File: config.mk
export PLATFORM = ihp-sg13g2
export DESIGN_NAME = recv_buffer_delete_arbiter_flat
export DESIGN_NICKNAME = d
export VERILOG_FILES = /design/src/rtl/recv_buffer_delete_arbiter_if.sv /design/src/rtl/recv_buffer_delete_arbiter.sv /design/src/flat_wrapper.sv
export SDC_FILE = /design/constraint.sdc
export NUM_CORES = 1
export LEC_CHECK = 0
export BUFFER_PORTS_ARGS = -buffer_cell sg13g2_buf_2
export CORE_AREA = 20 20 249 252
export DETAILED_ROUTE_END_ITERATION = 8
export DIE_AREA = 0 0 269 272
export HOLD_SLACK_MARGIN = 0.08
export PLACE_DENSITY = 0.57
export SYNTH_ARGS = -nofsm -noshare
export SYNTH_HDL_FRONTEND = slang
export SYNTH_SLANG_ARGS = --single-unit
File: constraint.sdc
create_clock -name clk -period 1.6 [get_ports clk]
set_clock_uncertainty 0.1 [all_clocks]
set_input_delay 0 -clock clk [delete_from_list [all_inputs] [get_ports clk]]
set_output_delay 0 -clock clk [all_outputs]
set_load 0.02 [all_outputs]
File: src/rtl/recv_buffer_delete_arbiter_if.sv
// Handshake bundle between the commit-side requesters, the delete arbiter and
// the receive packet buffer. The arbiter uses the slave view; the environment
// (requesters plus packet buffer) uses the master view.
`ifndef QP_NUM_LOG
`define QP_NUM_LOG 12
`endif
`ifndef PSN_WIDTH
`define PSN_WIDTH 24
`endif
`ifndef RECV_BUFFER_SLOT_NUM_LOG
`define RECV_BUFFER_SLOT_NUM_LOG 4
`endif
`ifndef PKT_HEAD_WIDTH
`define PKT_HEAD_WIDTH 64
`endif
`ifndef PKT_DATA_WIDTH
`define PKT_DATA_WIDTH 256
`endif

interface recv_buffer_delete_arbiter_if #(
  parameter int REQ_NUM    = 2,
  parameter int HEAD_W     = `QP_NUM_LOG + `PSN_WIDTH + `RECV_BUFFER_SLOT_NUM_LOG,
  parameter int PKT_HEAD_W = `PKT_HEAD_WIDTH,
  parameter int PKT_DATA_W = `PKT_DATA_WIDTH
);
  // requester side: delete requests in
  logic [REQ_NUM-1:0]        iv_req_valid;
  logic [REQ_NUM*HEAD_W-1:0] iv_req_head;
  logic [REQ_NUM-1:0]        ov_req_ready;
  // packet buffer side: delete request out
  logic                      o_delete_req_valid;
  logic [HEAD_W-1:0]         ov_delete_req_head;
  logic                      i_delete_req_ready;
  // packet buffer side: multi-beat response in
  logic                      i_delete_resp_valid;
  logic                      i_delete_resp_start;
  logic                      i_delete_resp_last;
  logic [PKT_HEAD_W-1:0]     iv_delete_resp_head;
  logic [PKT_DATA_W-1:0]     iv_delete_resp_data;
  logic                      o_delete_resp_ready;
  // requester side: steered response out
  logic [REQ_NUM-1:0]        ov_resp_valid;
  logic [PKT_HEAD_W-1:0]     ov_resp_head;
  logic [PKT_DATA_W-1:0]     ov_resp_data;
  logic                      o_resp_start;
  logic                      o_resp_last;
  logic [REQ_NUM-1:0]        iv_resp_ready;

  modport slave (
    input  iv_req_valid, iv_req_head, i_delete_req_ready,
    input  i_delete_resp_valid, i_delete_resp_start, i_delete_resp_last,
    input  iv_delete_resp_head, iv_delete_resp_data, iv_resp_ready,
    output ov_req_ready, o_delete_req_valid, ov_delete_req_head,
    output o_delete_resp_ready, ov_resp_valid, ov_resp_head, ov_resp_data,
    output o_resp_start, o_resp_last
  );

  modport master (
    output iv_req_valid, iv_req_head, i_delete_req_ready,
    output i_delete_resp_valid, i_delete_resp_start, i_delete_resp_last,
    output iv_delete_resp_head, iv_delete_resp_data, iv_resp_ready,
    input  ov_req_ready, o_delete_req_valid, ov_delete_req_head,
    input  o_delete_resp_ready, ov_resp_valid, ov_resp_head, ov_resp_data,
    input  o_resp_start, o_resp_last
  );
endinterface

File: src/rtl/recv_buffer_delete_arbiter.sv
// Round-robin arbiter sharing the packet buffer's single delete port among
// REQ_NUM requesters. One delete in flight; the multi-beat response is steered
// back to the winner only, and a watchdog frees the port if beats stop coming.
`ifndef QP_NUM_LOG
`define QP_NUM_LOG 12
`endif
`ifndef PSN_WIDTH
`define PSN_WIDTH 24
`endif
`ifndef RECV_BUFFER_SLOT_NUM_LOG
`define RECV_BUFFER_SLOT_NUM_LOG 4
`endif
`ifndef PKT_HEAD_WIDTH
`define PKT_HEAD_WIDTH 64
`endif
`ifndef PKT_DATA_WIDTH
`define PKT_DATA_WIDTH 256
`endif

module recv_buffer_delete_arbiter #(
  parameter int REQ_NUM     = 2,
  parameter int HEAD_W      = `QP_NUM_LOG + `PSN_WIDTH + `RECV_BUFFER_SLOT_NUM_LOG,
  parameter int PKT_HEAD_W  = `PKT_HEAD_WIDTH,
  parameter int PKT_DATA_W  = `PKT_DATA_WIDTH,
  parameter int TIMEOUT_CYC = 1024
) (
  input  logic                          clk,
  input  logic                          rst,
  recv_buffer_delete_arbiter_if.slave   bus,
  output logic                          o_timeout_err,
  output logic [15:0]                   ov_timeout_cnt
);

  localparam int PTR_W = (REQ_NUM > 1) ? $clog2(REQ_NUM) : 1;
  localparam int WD_W  = $clog2(TIMEOUT_CYC);

  typedef enum logic [1:0] {
    ARB_IDLE = 2'd0,
    ARB_REQ  = 2'd1,
    ARB_RESP = 2'd2
  } state_t;

  state_t              state, state_nxt;
  logic [PTR_W-1:0]    rr_ptr, rr_nxt;
  logic [PTR_W-1:0]    grant, grant_nxt;
  logic [HEAD_W-1:0]   head_q, head_nxt;
  logic [WD_W-1:0]     wd_cnt, wd_nxt;
  logic                to_fire;

  logic                win_found;
  logic [PTR_W-1:0]    win_idx;
  logic [PTR_W-1:0]    cand;

  logic [REQ_NUM-1:0]  req_ready;
  logic                del_vld;
  logic                resp_rdy;
  logic [REQ_NUM-1:0]  resp_vld;
  logic                in_resp;

  // per-requester view of the flat head bus
  logic [HEAD_W-1:0]   req_head [REQ_NUM];

  for (genvar g = 0; g < REQ_NUM; g++) begin : g_head
    assign req_head[g] = bus.iv_req_head[g*HEAD_W +: HEAD_W];
  end

  // next round-robin position after the given requester, wrapping at REQ_NUM
  function automatic logic [PTR_W-1:0] ptr_inc(input logic [PTR_W-1:0] p);
    return (int'(p) == REQ_NUM - 1) ? '0 : p + 1'b1;
  endfunction

  // round-robin search: first valid requester at or after rr_ptr
  always_comb begin
    win_found = 1'b0;
    win_idx   = '0;
    cand      = '0;
    for (int i = 0; i < REQ_NUM; i++) begin
      cand = PTR_W'((int'(rr_ptr) + i) % REQ_NUM);
      if (!win_found && bus.iv_req_valid[cand]) begin
        win_found = 1'b1;
        win_idx   = cand;
      end
    end
  end

  // next-state, handshakes and watchdog
  always_comb begin
    state_nxt = state;
    rr_nxt    = rr_ptr;
    grant_nxt = grant;
    head_nxt  = head_q;
    wd_nxt    = wd_cnt;
    to_fire   = 1'b0;
    req_ready = '0;
    del_vld   = 1'b0;
    resp_rdy  = 1'b0;
    resp_vld  = '0;
    case (state)
      ARB_IDLE: begin
        if (win_found) begin
          req_ready[win_idx] = 1'b1;
          head_nxt           = req_head[win_idx];
          grant_nxt          = win_idx;
          state_nxt          = ARB_REQ;
        end
      end
      ARB_REQ: begin
        // head_q is frozen here, so late changes on iv_req_head are ignored
        del_vld = 1'b1;
        if (bus.i_delete_req_ready) begin
          state_nxt = ARB_RESP;
          wd_nxt    = '0;
        end
      end
      ARB_RESP: begin
        resp_vld[grant] = bus.i_delete_resp_valid;
        resp_rdy        = bus.iv_resp_ready[grant];
        if (bus.i_delete_resp_valid) begin
          // a presented beat, even one stalled by the requester, is progress
          wd_nxt = '0;
          if (resp_rdy && bus.i_delete_resp_last) begin
            state_nxt = ARB_IDLE;
            rr_nxt    = ptr_inc(grant);
          end
        end else if (wd_cnt == WD_W'(TIMEOUT_CYC - 1)) begin
          // buffer went silent: abandon the transaction and move on
          to_fire   = 1'b1;
          state_nxt = ARB_IDLE;
          rr_nxt    = ptr_inc(grant);
          wd_nxt    = '0;
        end else begin
          wd_nxt = wd_cnt + 1'b1;
        end
      end
      default: state_nxt = ARB_IDLE;
    endcase
  end

  // state and datapath registers
  always_ff @(posedge clk or negedge rst) begin
    if (!rst) begin
      state          <= ARB_IDLE;
      rr_ptr         <= '0;
      grant          <= '0;
      head_q         <= '0;
      wd_cnt         <= '0;
      o_timeout_err  <= 1'b0;
      ov_timeout_cnt <= '0;
    end else begin
      state         <= state_nxt;
      rr_ptr        <= rr_nxt;
      grant         <= grant_nxt;
      head_q        <= head_nxt;
      wd_cnt        <= wd_nxt;
      o_timeout_err <= to_fire;
      if (to_fire && ov_timeout_cnt != 16'hFFFF)
        ov_timeout_cnt <= ov_timeout_cnt + 16'd1;
    end
  end

  assign in_resp = (state == ARB_RESP);

  // ready is combinational from valid, so hold it low while reset is applied
  assign bus.ov_req_ready        = rst ? req_ready : '0;
  assign bus.o_delete_req_valid  = del_vld;
  assign bus.ov_delete_req_head  = del_vld ? head_q : '0;
  assign bus.o_delete_resp_ready = resp_rdy;
  assign bus.ov_resp_valid       = resp_vld;
  // response payload passes through only while a response is owned
  assign bus.ov_resp_head        = in_resp ? bus.iv_delete_resp_head : '0;
  assign bus.ov_resp_data        = in_resp ? bus.iv_delete_resp_data : '0;
  assign bus.o_resp_start        = in_resp & bus.i_delete_resp_start;
  assign bus.o_resp_last         = in_resp & bus.i_delete_resp_last;

endmodule

File: src/flat_wrapper.sv
// flat-port wrapper written by rule: the top's interface ports become plain ports
module recv_buffer_delete_arbiter_flat 
#(
  parameter int REQ_NUM     = 2,
  parameter int HEAD_W      = `QP_NUM_LOG + `PSN_WIDTH + `RECV_BUFFER_SLOT_NUM_LOG,
  parameter int PKT_HEAD_W  = `PKT_HEAD_WIDTH,
  parameter int PKT_DATA_W  = `PKT_DATA_WIDTH,
  parameter int TIMEOUT_CYC = 1024
)
  (clk, rst, o_timeout_err, ov_timeout_cnt, bus_iv_req_valid, bus_iv_req_head, bus_i_delete_req_ready, bus_i_delete_resp_valid, bus_i_delete_resp_start, bus_i_delete_resp_last, bus_iv_delete_resp_head, bus_iv_delete_resp_data, bus_iv_resp_ready, bus_ov_req_ready, bus_o_delete_req_valid, bus_ov_delete_req_head, bus_o_delete_resp_ready, bus_ov_resp_valid, bus_ov_resp_head, bus_ov_resp_data, bus_o_resp_start, bus_o_resp_last);
  recv_buffer_delete_arbiter_if #(.REQ_NUM(REQ_NUM), .HEAD_W(HEAD_W), .PKT_HEAD_W(PKT_HEAD_W), .PKT_DATA_W(PKT_DATA_W)) bus_i ();
  input  logic clk;
  input  logic rst;
  output logic o_timeout_err;
  output logic [15:0] ov_timeout_cnt;
  input wire logic [$bits(bus_i.iv_req_valid)-1:0] bus_iv_req_valid;
  input wire logic [$bits(bus_i.iv_req_head)-1:0] bus_iv_req_head;
  input wire logic [$bits(bus_i.i_delete_req_ready)-1:0] bus_i_delete_req_ready;
  input wire logic [$bits(bus_i.i_delete_resp_valid)-1:0] bus_i_delete_resp_valid;
  input wire logic [$bits(bus_i.i_delete_resp_start)-1:0] bus_i_delete_resp_start;
  input wire logic [$bits(bus_i.i_delete_resp_last)-1:0] bus_i_delete_resp_last;
  input wire logic [$bits(bus_i.iv_delete_resp_head)-1:0] bus_iv_delete_resp_head;
  input wire logic [$bits(bus_i.iv_delete_resp_data)-1:0] bus_iv_delete_resp_data;
  input wire logic [$bits(bus_i.iv_resp_ready)-1:0] bus_iv_resp_ready;
  output wire logic [$bits(bus_i.ov_req_ready)-1:0] bus_ov_req_ready;
  output wire logic [$bits(bus_i.o_delete_req_valid)-1:0] bus_o_delete_req_valid;
  output wire logic [$bits(bus_i.ov_delete_req_head)-1:0] bus_ov_delete_req_head;
  output wire logic [$bits(bus_i.o_delete_resp_ready)-1:0] bus_o_delete_resp_ready;
  output wire logic [$bits(bus_i.ov_resp_valid)-1:0] bus_ov_resp_valid;
  output wire logic [$bits(bus_i.ov_resp_head)-1:0] bus_ov_resp_head;
  output wire logic [$bits(bus_i.ov_resp_data)-1:0] bus_ov_resp_data;
  output wire logic [$bits(bus_i.o_resp_start)-1:0] bus_o_resp_start;
  output wire logic [$bits(bus_i.o_resp_last)-1:0] bus_o_resp_last;
  assign bus_i.iv_req_valid = bus_iv_req_valid;
  assign bus_i.iv_req_head = bus_iv_req_head;
  assign bus_i.i_delete_req_ready = bus_i_delete_req_ready;
  assign bus_i.i_delete_resp_valid = bus_i_delete_resp_valid;
  assign bus_i.i_delete_resp_start = bus_i_delete_resp_start;
  assign bus_i.i_delete_resp_last = bus_i_delete_resp_last;
  assign bus_i.iv_delete_resp_head = bus_iv_delete_resp_head;
  assign bus_i.iv_delete_resp_data = bus_iv_delete_resp_data;
  assign bus_i.iv_resp_ready = bus_iv_resp_ready;
  assign bus_ov_req_ready = bus_i.ov_req_ready;
  assign bus_o_delete_req_valid = bus_i.o_delete_req_valid;
  assign bus_ov_delete_req_head = bus_i.ov_delete_req_head;
  assign bus_o_delete_resp_ready = bus_i.o_delete_resp_ready;
  assign bus_ov_resp_valid = bus_i.ov_resp_valid;
  assign bus_ov_resp_head = bus_i.ov_resp_head;
  assign bus_ov_resp_data = bus_i.ov_resp_data;
  assign bus_o_resp_start = bus_i.o_resp_start;
  assign bus_o_resp_last = bus_i.o_resp_last;
  recv_buffer_delete_arbiter #(.REQ_NUM(REQ_NUM), .HEAD_W(HEAD_W), .PKT_HEAD_W(PKT_HEAD_W), .PKT_DATA_W(PKT_DATA_W), .TIMEOUT_CYC(TIMEOUT_CYC)) u_core (.clk(clk), .rst(rst), .bus(bus_i), .o_timeout_err(o_timeout_err), .ov_timeout_cnt(ov_timeout_cnt));
endmodule
## After elaboration in Yosys (flattened, before gate mapping)

Index checks and enable logic that the tools add are counted.

| operators by class | value |
|---|---|
| bitwise gates (word level) | 4 |
| multiplexer cells | 43 |
| shift operators | 0 |
| multiply operators | 0 |
| add/subtract/negate cells | 4 |
| eq/ne operators | 9 |
| divide/modulo/power cells | 0 |
| reductions and logical operators | 13 |
| magnitude comparators | 7 |

Operator list:

| kind | number |
|---|---|
| 2-to-1 mux 256 bit | 1 |
| 2-to-1 mux 40 bit | 4 |
| 2-to-1 mux 64 bit | 1 |
| 2-to-1 mux 10 bit | 3 |
| 2-to-1 mux 1 bit | 21 |
| one-hot mux 10 bit (2 select lines) | 1 |
| 2-to-1 mux 2 bit | 9 |
| adder 16 x 1 -> 16 bit, second input constant | 1 |
| inequality test 16 bit, second input constant | 1 |
| adder 10 x 1 -> 10 bit, second input constant | 1 |
| == test 10 bit, second input constant | 1 |
| < comparator 1 x 2 -> 1 bit, second input constant | 4 |
| inequality test 3 bit, second input constant | 2 |
| one-hot mux 2 bit (3 select lines) | 1 |
| logical AND 1 bit | 5 |
| inequality test 2 x 1 -> 1 bit, second input constant | 2 |
| AND reduction 2 bit | 2 |
| AND reduction 4 bit | 1 |
| nonzero test 2 bit | 2 |
| AND reduction 3 bit | 1 |
| adder 1 bit, second input constant | 2 |
| AND 1 bit | 2 |
| AND 2 bit | 1 |
| demux 1 bit (select 1 bit) | 2 |
| 8 further kinds | 9 |

| storage, ports and cells | value |
|---|---|
| memories | 0 |
| word-level logic and storage cells | 87 |
| RAM bits | 0 |
| bits in read-only memories | 0 |
| latch bits | 0 |
| input port bits | 410 |
| register bits after elaboration | 71 |

## Logic depth before layout (Yosys ltp)

Gate-level depths: netlist of run 1.

| logic depth | value |
|---|---|
| depth after elaboration | 13 |
| gate-level depth with buffers | 9 |

## Least setup slack after synthesis of run 1

OpenSTA, ideal clock, no wires.

| timing | value |
|---|---|
| kind | reg2reg |
| from | register u_core.wd_cnt[0] |
| to | register u_core.ov_timeout_cnt[13] |
| required time | 1378 ps |
| library setup time | 122 ps |
| data arrival time | 1168 ps |
| slack | 210 ps |
| clock period less this slack | 1390 ps |
| stages on the path, launching flop included | 10 |
| buffers on the path | 4 |
| cell sequence | dfrbpq_1 -> buf_8 -> and4_1 -> buf_8 -> and3_1 -> buf_8 -> and2_1 -> buf_8 -> and4_1 -> mux2_1 |

| on the way | value |
|---|---|
| longest elaborated chain between the ends | 5 |

Ends and longest elaborated chain:

| what | line | RTL |
|---|---|---|
| start: declaration | recv_buffer_delete_arbiter.sv:47 | `logic [WD_W-1:0] wd_cnt, wd_nxt;` |
| start signal: assignment | recv_buffer_delete_arbiter.sv:154 | `wd_cnt <= wd_nxt;` |
| == test 10 bit | recv_buffer_delete_arbiter.sv:125 | `end else if (wd_cnt == WD_W'(TIMEOUT_CYC - 1)) begin` |
| 2-to-1 mux 1 bit | recv_buffer_delete_arbiter.sv:125 |  |
| 2-to-1 mux 1 bit | recv_buffer_delete_arbiter.sv:118 | `if (bus.i_delete_resp_valid) begin` |
| 2-to-1 mux 1 bit | recv_buffer_delete_arbiter.sv:98 | `case (state)` |
| named net u_core.to_fire | recv_buffer_delete_arbiter.sv:48 | `logic to_fire;` |
| logical AND 1 bit | recv_buffer_delete_arbiter.sv:156 | `if (to_fire && ov_timeout_cnt != 16'hFFFF)` |
| end signal: assignment | recv_buffer_delete_arbiter.sv:157 | `ov_timeout_cnt <= ov_timeout_cnt + 16'd1;` |
| end: declaration | recv_buffer_delete_arbiter.sv:31 | `output logic [15:0] ov_timeout_cnt` |

The timed path passes the listed nets, and every way through them passes these cells.
A chain may end at the register's enable or synchronous reset.

## Final worst setup path of run 1

| timing | value |
|---|---|
| from | register u_core.rr_ptr |
| to | register u_core.grant |

| on the way | value |
|---|---|
| longest elaborated chain between the ends | 7 |
| elaborated cells between the ends (all ways) | 12 |

Ends and longest elaborated chain:

| what | line | RTL |
|---|---|---|
| start: declaration | recv_buffer_delete_arbiter.sv:44 | `logic [PTR_W-1:0] rr_ptr, rr_nxt;` |
| start signal: assignment | recv_buffer_delete_arbiter.sv:151 | `rr_ptr <= rr_nxt;` |
| 2-to-1 mux 1 bit (implied by the code) (2 in series) | recv_buffer_delete_arbiter.sv:79 | `if (!win_found && bus.iv_req_valid[cand]) begin` |
| 2-to-1 mux 1 bit | recv_buffer_delete_arbiter.sv:79 |  |
| zero test 1 bit | recv_buffer_delete_arbiter.sv:79 |  |
| logical AND 1 bit | recv_buffer_delete_arbiter.sv:79 |  |
| 2-to-1 mux 1 bit | recv_buffer_delete_arbiter.sv:79 |  |
| AND reduction 2 bit (no source line) | - |  |
| end signal: assignment | recv_buffer_delete_arbiter.sv:152 | `grant <= grant_nxt;` |
| end: declaration | recv_buffer_delete_arbiter.sv:45 | `logic [PTR_W-1:0] grant, grant_nxt;` |

Parallel ways exist; a longest one is shown, timed or not. The select of a mux whose other input is x is not followed.

==> impl_metrics.csv, run 1 <==
group,metric,value,unit
sta,fin_crit,1.509,ns
power,p_per_area,611.0,nW/um2
clock_network,path_clk_slew,0.03,ns
clock_network,insertion_delay,0.29,ns
die,die-area,73170,um2
worst_setup_path,slowest_stage,"dlygate4sd3_1",
die,core,51820,um2
routing,vias,9030,
sta,worst_slack,0.09131,ns
sta,rsz0062_at_grt,"true",
die,die_y,272,um
sta,tightest_slew,0.2599,ns
routing,drtIter0Drc,466,
die,taps,0,
routing,drtPass1Iterations,4,
worst_setup_path,crit_path_max_incr_delay,0.40,ns
grt,grt_pass1_wl,95210,um
cells_and_area,drive_above_1_share,0.4861,
clock_network,cts_tree,"built",
place,dp_slack,0.1823,ns
synth,syn_area_per_cell,12.72,um2
worst_setup_path,ff2ff_path_depth,6,
sta,hold_violations,0,
routing,wirelength,74240,um
worst_setup_path,crit_chain,"nand2b_1, nand2_1, dlygate4sd3_1, nor3_2, nand2b_1, dlygate4sd3_1",
grt,track_usage,0.1277,
place,routabilityCongestion,0.7582,
synth,syn_area,10060,um2
cells_and_area,antennaDiodeCount,0,
cells_and_area,area_growth,99.91,%
cells_and_area,final_util,0.3881,
routing,route.detailed.wl_per_inst,42.11,um
grt,antenna_found_initial,0,
routing,antenna_left,0,
power,combinationalPowerShare,0.552,
worst_setup_path,arrival,1.58,ns
outcome,violations,"max-fanout violations",
clock_network,clock_path_buffers,2,
synth,synthFlopType,"dfrbpq_1",
clock_network,numCtsBuffers,17,
clock_network,cts.sinks,71,
worst_hold_path,hold_path_depth,3,
clock_network,htree_levels,4,
cells_and_area,fin_area,20110,um2
clock_network,root_buffer,"buf_8",
synth,ys_seq_elements,71,
worst_setup_path,required,1.67,ns
cells_and_area,fin_cells,1763,
sta,whs,0.1098,ns
sta,drv_fanout,1,
die,die_w,269,um
sta,setup_violations,0,
worst_setup_path,cp_max_fo,2,
place,hpwl,67230,um
synth,yosysWarnings,1,
worst_setup_path,crit_path_start_kind,"register",
synth,ys_seq_area_frac,0.3457,
power,swShare,0.3767,
power,p_leak,2135,nW
worst_setup_path,crit_type,"register to register",
power,clkPwrFrac,0.175,
die,fp-row-count,60,
worst_setup_path,cp-end-kind,"register",
die,io-pin-count,795,
sta,max_freq,662.8,MHz
grt,grt_max_degree,17,
synth,synth_nets,1201,
routing,drc,0,
power,max-vdd-ir-drop,11.62,mV
sta,relSlewSlack,0.8963,
outcome,outcome,"finished with violations",
die,initial_utilization,0.1942,
power,p_int,0.007657,W
sta,slew_violations,0,
place,dp_cells,1646,
place,portBuffers,794,
worst_hold_path,hold_class,"input pin to output port",
sta,period_share,0.9429,
place,placed_area,17790,um2
grt,grt_overflow,0,
power,switchingPower,0.004629,W
cells_and_area,nNetsFinal,2166,
synth,synthCells,791,
grt,grt_pass1_vias,9286,
synth,synthDistinctLibCells,27,
routing,vias_per_cell,5.122,
run,max_cap_viol_count,0,
power,power_frac_seq,0.273,
## final cells by class
type	count	area, um2
inverter	6	32.66
timing repair buffer	1017	9849
sequential	71	3478
clock buffer	17	749.3
clock inverter	9	48.99
multi-input combinational	643	5955
fill	3450	31710
## synth_stat cells, types with 6 or more instances
master | n | area share
dfrbpq_1 | 71 | 0.35
and2_1 | 408 | 0.37
inv_1 | 6 | 0.0032
buf_1 | 62 | 0.045
nor2_1 | 51 | 0.037
xnor2_1 | 9 | 0.013
nand2_1 | 11 | 0.0079
o21ai_1 | 17 | 0.015
nand4_1 | 10 | 0.011
a21oi_1 | 86 | 0.078
nand3_1 | 8 | 0.0072
nand2b_1 | 12 | 0.011
## state kept, by name (all words and copies together) (netlist names)
register	count
u_core.grant	1
u_core.ov_timeout_cnt	16
u_core.state	2
u_core.o_timeout_err	1
u_core.head_q	40
u_core.wd_cnt	10
u_core.rr_ptr	1
## kinds of logic after synthesis
group,share of synthesized area
buffers and inverters,0.06438
muxes,0.005410
DFF,0.3457
and+or+nand+nor,0.4680
AOI/OAI and AO/OA,0.09630
xor gates and xnor gates,0.02020
## repair_timing
action,CTS,global route
endpoints found under the hold margin,66,0
gates resized for setup,4,9
pin swaps,0,1
hold buffers,90,0
setup buffers,0,1
setup endpoints to repair,225,126
## metal layers
| metal | up-vias | wire, um | global-route usage |
|---|---|---|---|
| Metal5 | - | 559 | 0.003463 |
| Metal3 | 252 | 35970 | 0.2196 |
| Metal2 | 4282 | 34390 | 0.2842 |
| Metal1 | 4480 | - | - |
| Metal4 | 16 | 3316 | 0.01107 |
## final timing paths
| check | slack [ns] | endpoint | start |
|---|---|---|---|
| max in group asynchronous | 0.64 | u_core.head_q[34]$_DFFE_PN0P_ | rst |
| worst max register to register | 0.09 | u_core.grant$_DFFE_PN0P_ | u_core.rr_ptr$_DFFE_PN0P_ |
| worst min-delay path | 0.11 | bus_ov_resp_data[134] | bus_iv_delete_resp_data[134] |
| worst max-delay path | 0.09 | u_core.grant$_DFFE_PN0P_ | u_core.rr_ptr$_DFFE_PN0P_ |
| min in group asynchronous | 0.24 | u_core.head_q[23]$_DFFE_PN0P_ | rst |
| worst min register to register | 0.19 | u_core.ov_timeout_cnt[10]$_DFFE_PN0P_ | u_core.ov_timeout_cnt[10]$_DFFE_PN0P_ |
## power by group through the flow
stage	Clock (W)	Sequential, W	Combinational, W
final	0.00215	0.00336	0.00678
after global routing	0.00227	0.00340	0.00727
after CTS	0.00219	0.00335	0.00678
after detailed placement	0	0.00337	0.00641
after global placement	0	0.00336	0.00638
after floorplan	0	0.00330	0.00327
## layout by cell type, fill, tap and decap left out, drive strengths merged
master       netlist  layout
nand4             10      10
xnor2              9       9
dlygate4sd3        0      90
nor4               1       1
dfrbpq            71      71
a21o               1       1
and4               4       4
and3               4       4
nand2             11      11
xor2               5       5
and2             408     408
inv                6      15
nor2              51      51
nand3              8       8
a21oi             86      86
buf               71     944
nand2b            12      12
or4                1       1
nor2b              3       3
a22oi              2       2
mux2               3       3
nor3               7       7
o21ai             17      17
## metrics by stage
stage	setup TNS, ns	total power, W
2_1_floorplan	0	0.006573
3_3_place_gp	0	0.009734
3_5_place_dp	0	0.009784
4_1_cts	0	0.01232
5_1_grt	-0.01463	0.01293
6_report	0	0.01229
## critical path: cells and delay by family, from the launching register on
family                 cells  cell delay (ns)
buffers and inverters      2             0.77
AND/OR/NAND/NOR            4             0.33
flip-flops                 1             0.19
(Power assumes the default switching activity.)
==> run 2: changes to the inputs <==
- CORE_AREA: 20 20 249 252 -> 20 20 253 256
- DIE_AREA: 0 0 269 272 -> 0 0 273 276
- PLACE_DENSITY: 0.57 -> 0.55
- RECOVER_POWER: default -> 25
==> run 2 against run 1 <==
The run still ends with max-fanout violations unresolved. Register-to-register slack barely moved. Cell count is 0.40% lower. Wire length fell by 5.4%. Count of clock-buffer cells in the layout unchanged. Die area is 3.0% higher. Worst setup slack got worse by 0.0060 ns. First-iteration DRC count decreased by 0.21%. Worst hold slack worse by 0.029 ns. Global-route usage is 1.1 points lower. Cell area down 0.98%. Highest routed layer unchanged. Sequential cell count did not move. Utilization is 1.7 points lower.
==> impl_metrics.csv, run 2 (synthesis gave the netlist of run 1 again) <==
group,metric,value,unit
sta,max_freq,660.2,MHz
sta,setup_tns,0,ns
cells_and_area,nNetsFinal,2158,
worst_setup_path,required,1.68,ns
worst_setup_path,arrival,1.60,ns
clock_network,insertion_delay,0.29,ns
cells_and_area,final_cell_mix,"775 x buf_2, 407 x and2_1, 138 x buf_1",
cells_and_area,drive_above_1_share,0.4627,
sta,drv_fanout,1,
outcome,violations,"max-fanout violations",
clock_network,clock_path_buffers,2,
die,io-pin-count,795,
die,die_w,273,um
clock_network,root_buffer,"buf_8",
die,core,53680,um2
clock_network,path_clk_slew,0.03,ns
worst_setup_path,cp-end-kind,"register",
routing,drtPass1Iterations,4,
routing,vias_per_cell,5.187,
clock_network,numCtsBuffers,17,
cells_and_area,final_common_cell,"buf_2",
sta,rsz0062_at_grt,"false",
worst_hold_path,hold_class,"input pin to register",
routing,route.detailed.wl_per_inst,40.01,um
clock_network,cts_tree,"built",
clock_network,cts.sinks,71,
place,hpwl,62990,um
sta,fin_crit,1.515,ns
sta,tightest_slew,0.2964,ns
worst_setup_path,cp_max_fo,7,
cells_and_area,register_area,3480,um2
die,die_y,276,um
die,fp-row-count,61,
power,max-vdd-ir-drop,8.499,mV
cells_and_area,largest_register,"u_core.head_q",
cells_and_area,area_growth,97.94,%
cells_and_area,fin_cells,1756,
worst_setup_path,crit_path_max_incr_delay,0.38,ns
run,max_cap_viol_count,0,
worst_setup_path,cpMostUsedCell,"a22oi_1",
routing,antenna_left,0,
die,taps,0,
place,routabilityCongestion,0.7590,
sta,whs,0.08036,ns
grt,grt_pass1_vias,9444,
grt,grt_overflow,0,
worst_setup_path,crit_type,"register to register",
worst_setup_path,crit_chain,"and4_1, and3_1, a22oi_1, a22oi_1, dlygate4sd3_1, inv_1",
routing,wirelength,70250,um
cells_and_area,multi_input_area,5951,um2
worst_setup_path,path_depth,6,
worst_setup_path,crit_family,"simple AND/OR/NAND/NOR gates",
sta,period_share,0.9467,
worst_hold_path,hold_path_depth,5,
place,dp_cells,1641,
die,die-area,75350,um2
grt,grt_pass1_wl,90960,um
place,portBuffers,794,
clock_network,htree_levels,4,
routing,drtIter0Drc,465,
routing,vias,9109,
power,power,0.01211,W
die,initial_utilization,0.1874,
worst_setup_path,ff2ff_path_depth,6,
worst_setup_path,reg2reg_slack,0.09,ns
power,p_per_area,607.9,nW/um2
cells_and_area,largestRegisters,"u_core.head_q: 40 flops, u_core.ov_timeout_cnt: 16 flops, u_core.wd_cnt: 10 flops",
grt,track_usage,0.1165,
worst_setup_path,slowest_stage,"dlygate4sd3_1",
worst_setup_path,crit_path_start_kind,"register",
worst_setup_path,worst-path-buf-inv,2,
sta,slew_violations,0,
sta,setup_violations,0,
cells_and_area,largest_reg_flops,40,
grt,antenna_found_initial,3,
power,p_leak,2260,nW
outcome,outcome,"finished with violations",
sta,relSlewSlack,0.8818,
sta,hold_violations,0,
grt,grt_max_degree,17,
routing,drc,0,
cells_and_area,n_fill_cell,3584,
run 2: cell count changes in the layout (fill, tap and decap cells not counted), moves of 2 or more:
cell | before | now
buf_1 | 97 | 138
buf_8 | 11 | 8
dlygate4sd3_1 | 90 | 87
buf_2 | 820 | 775
buf_4 | 0 | 2
run 2: layer usage:
layer,vias to the layer above,routed length [um],track usage
Metal1,4462,-,-
Metal2,4350,30970,0.2468
Metal3,271,35900,0.2129
Metal4,26,2584,0.005578
Metal5,-,795,0.003049
run 2: layout make-up:
cell class,count,area share
antenna,1,0.0002733
clock buffer,17,0.03763
clock inverter,9,0.002460
inverter,6,0.001640
multi-input combinational,643,0.2988
sequential,71,0.1747
timing repair buffer,1009,0.4844
run 2: final timing paths:
kind | start | to
setup / recovery | u_core.wd_cnt[0]$_DFFE_PN0P_ | u_core.state[1]$_DFFE_PN0P_
hold / removal | bus_iv_req_valid[0] | u_core.grant$_DFFE_PN0P_
setup reg to reg | u_core.wd_cnt[0]$_DFFE_PN0P_ | u_core.state[1]$_DFFE_PN0P_
hold reg to reg | u_core.head_q[7]$_DFFE_PN0P_ | u_core.head_q[7]$_DFFE_PN0P_
max in group asynchronous | rst | u_core.head_q[5]$_DFFE_PN0P_
min in group asynchronous | rst | u_core.head_q[24]$_DFFE_PN0P_
run 2: repair_timing:
| action | in CTS | in global routing |
|---|---|---|
| hold endpoints to repair | 80 | 0 |
| pin swaps | 0 | 0 |
| hold buffers | 87 | 0 |
| setup buffers | 1 | 0 |
| endpoints found under the setup margin | 81 | 82 |
| gates resized for setup | 1 | 11 |
run 2: worst min-delay path, stage by stage:
cell      delay (ns)
buf_2           0.06
nand2b_1        0.07
nand2_2         0.13
nor3_1          0.08
nand2b_1        0.09
run 2: power breakdown:
part	total, W	internal, W	switching (W)
registers	0.00335	0.00316	0.000193
clock network	0.00216	0.00151	0.000647
logic	0.00660	0.00286	0.00374
run 2: metrics by stage:
step / worst slack (ns) / utilization / instance area [um2]
after floorplan: 0.2100 / - / 10060
after global placement: 0.1673 / 0.3300 / 17710
after detailed placement: 0.1507 / 0.3301 / 17720
after CTS: 0.003600 / 0.3716 / 19950
after global routing: 0.008322 / 0.3710 / 19910
final: 0.08528 / 0.3710 / 19910
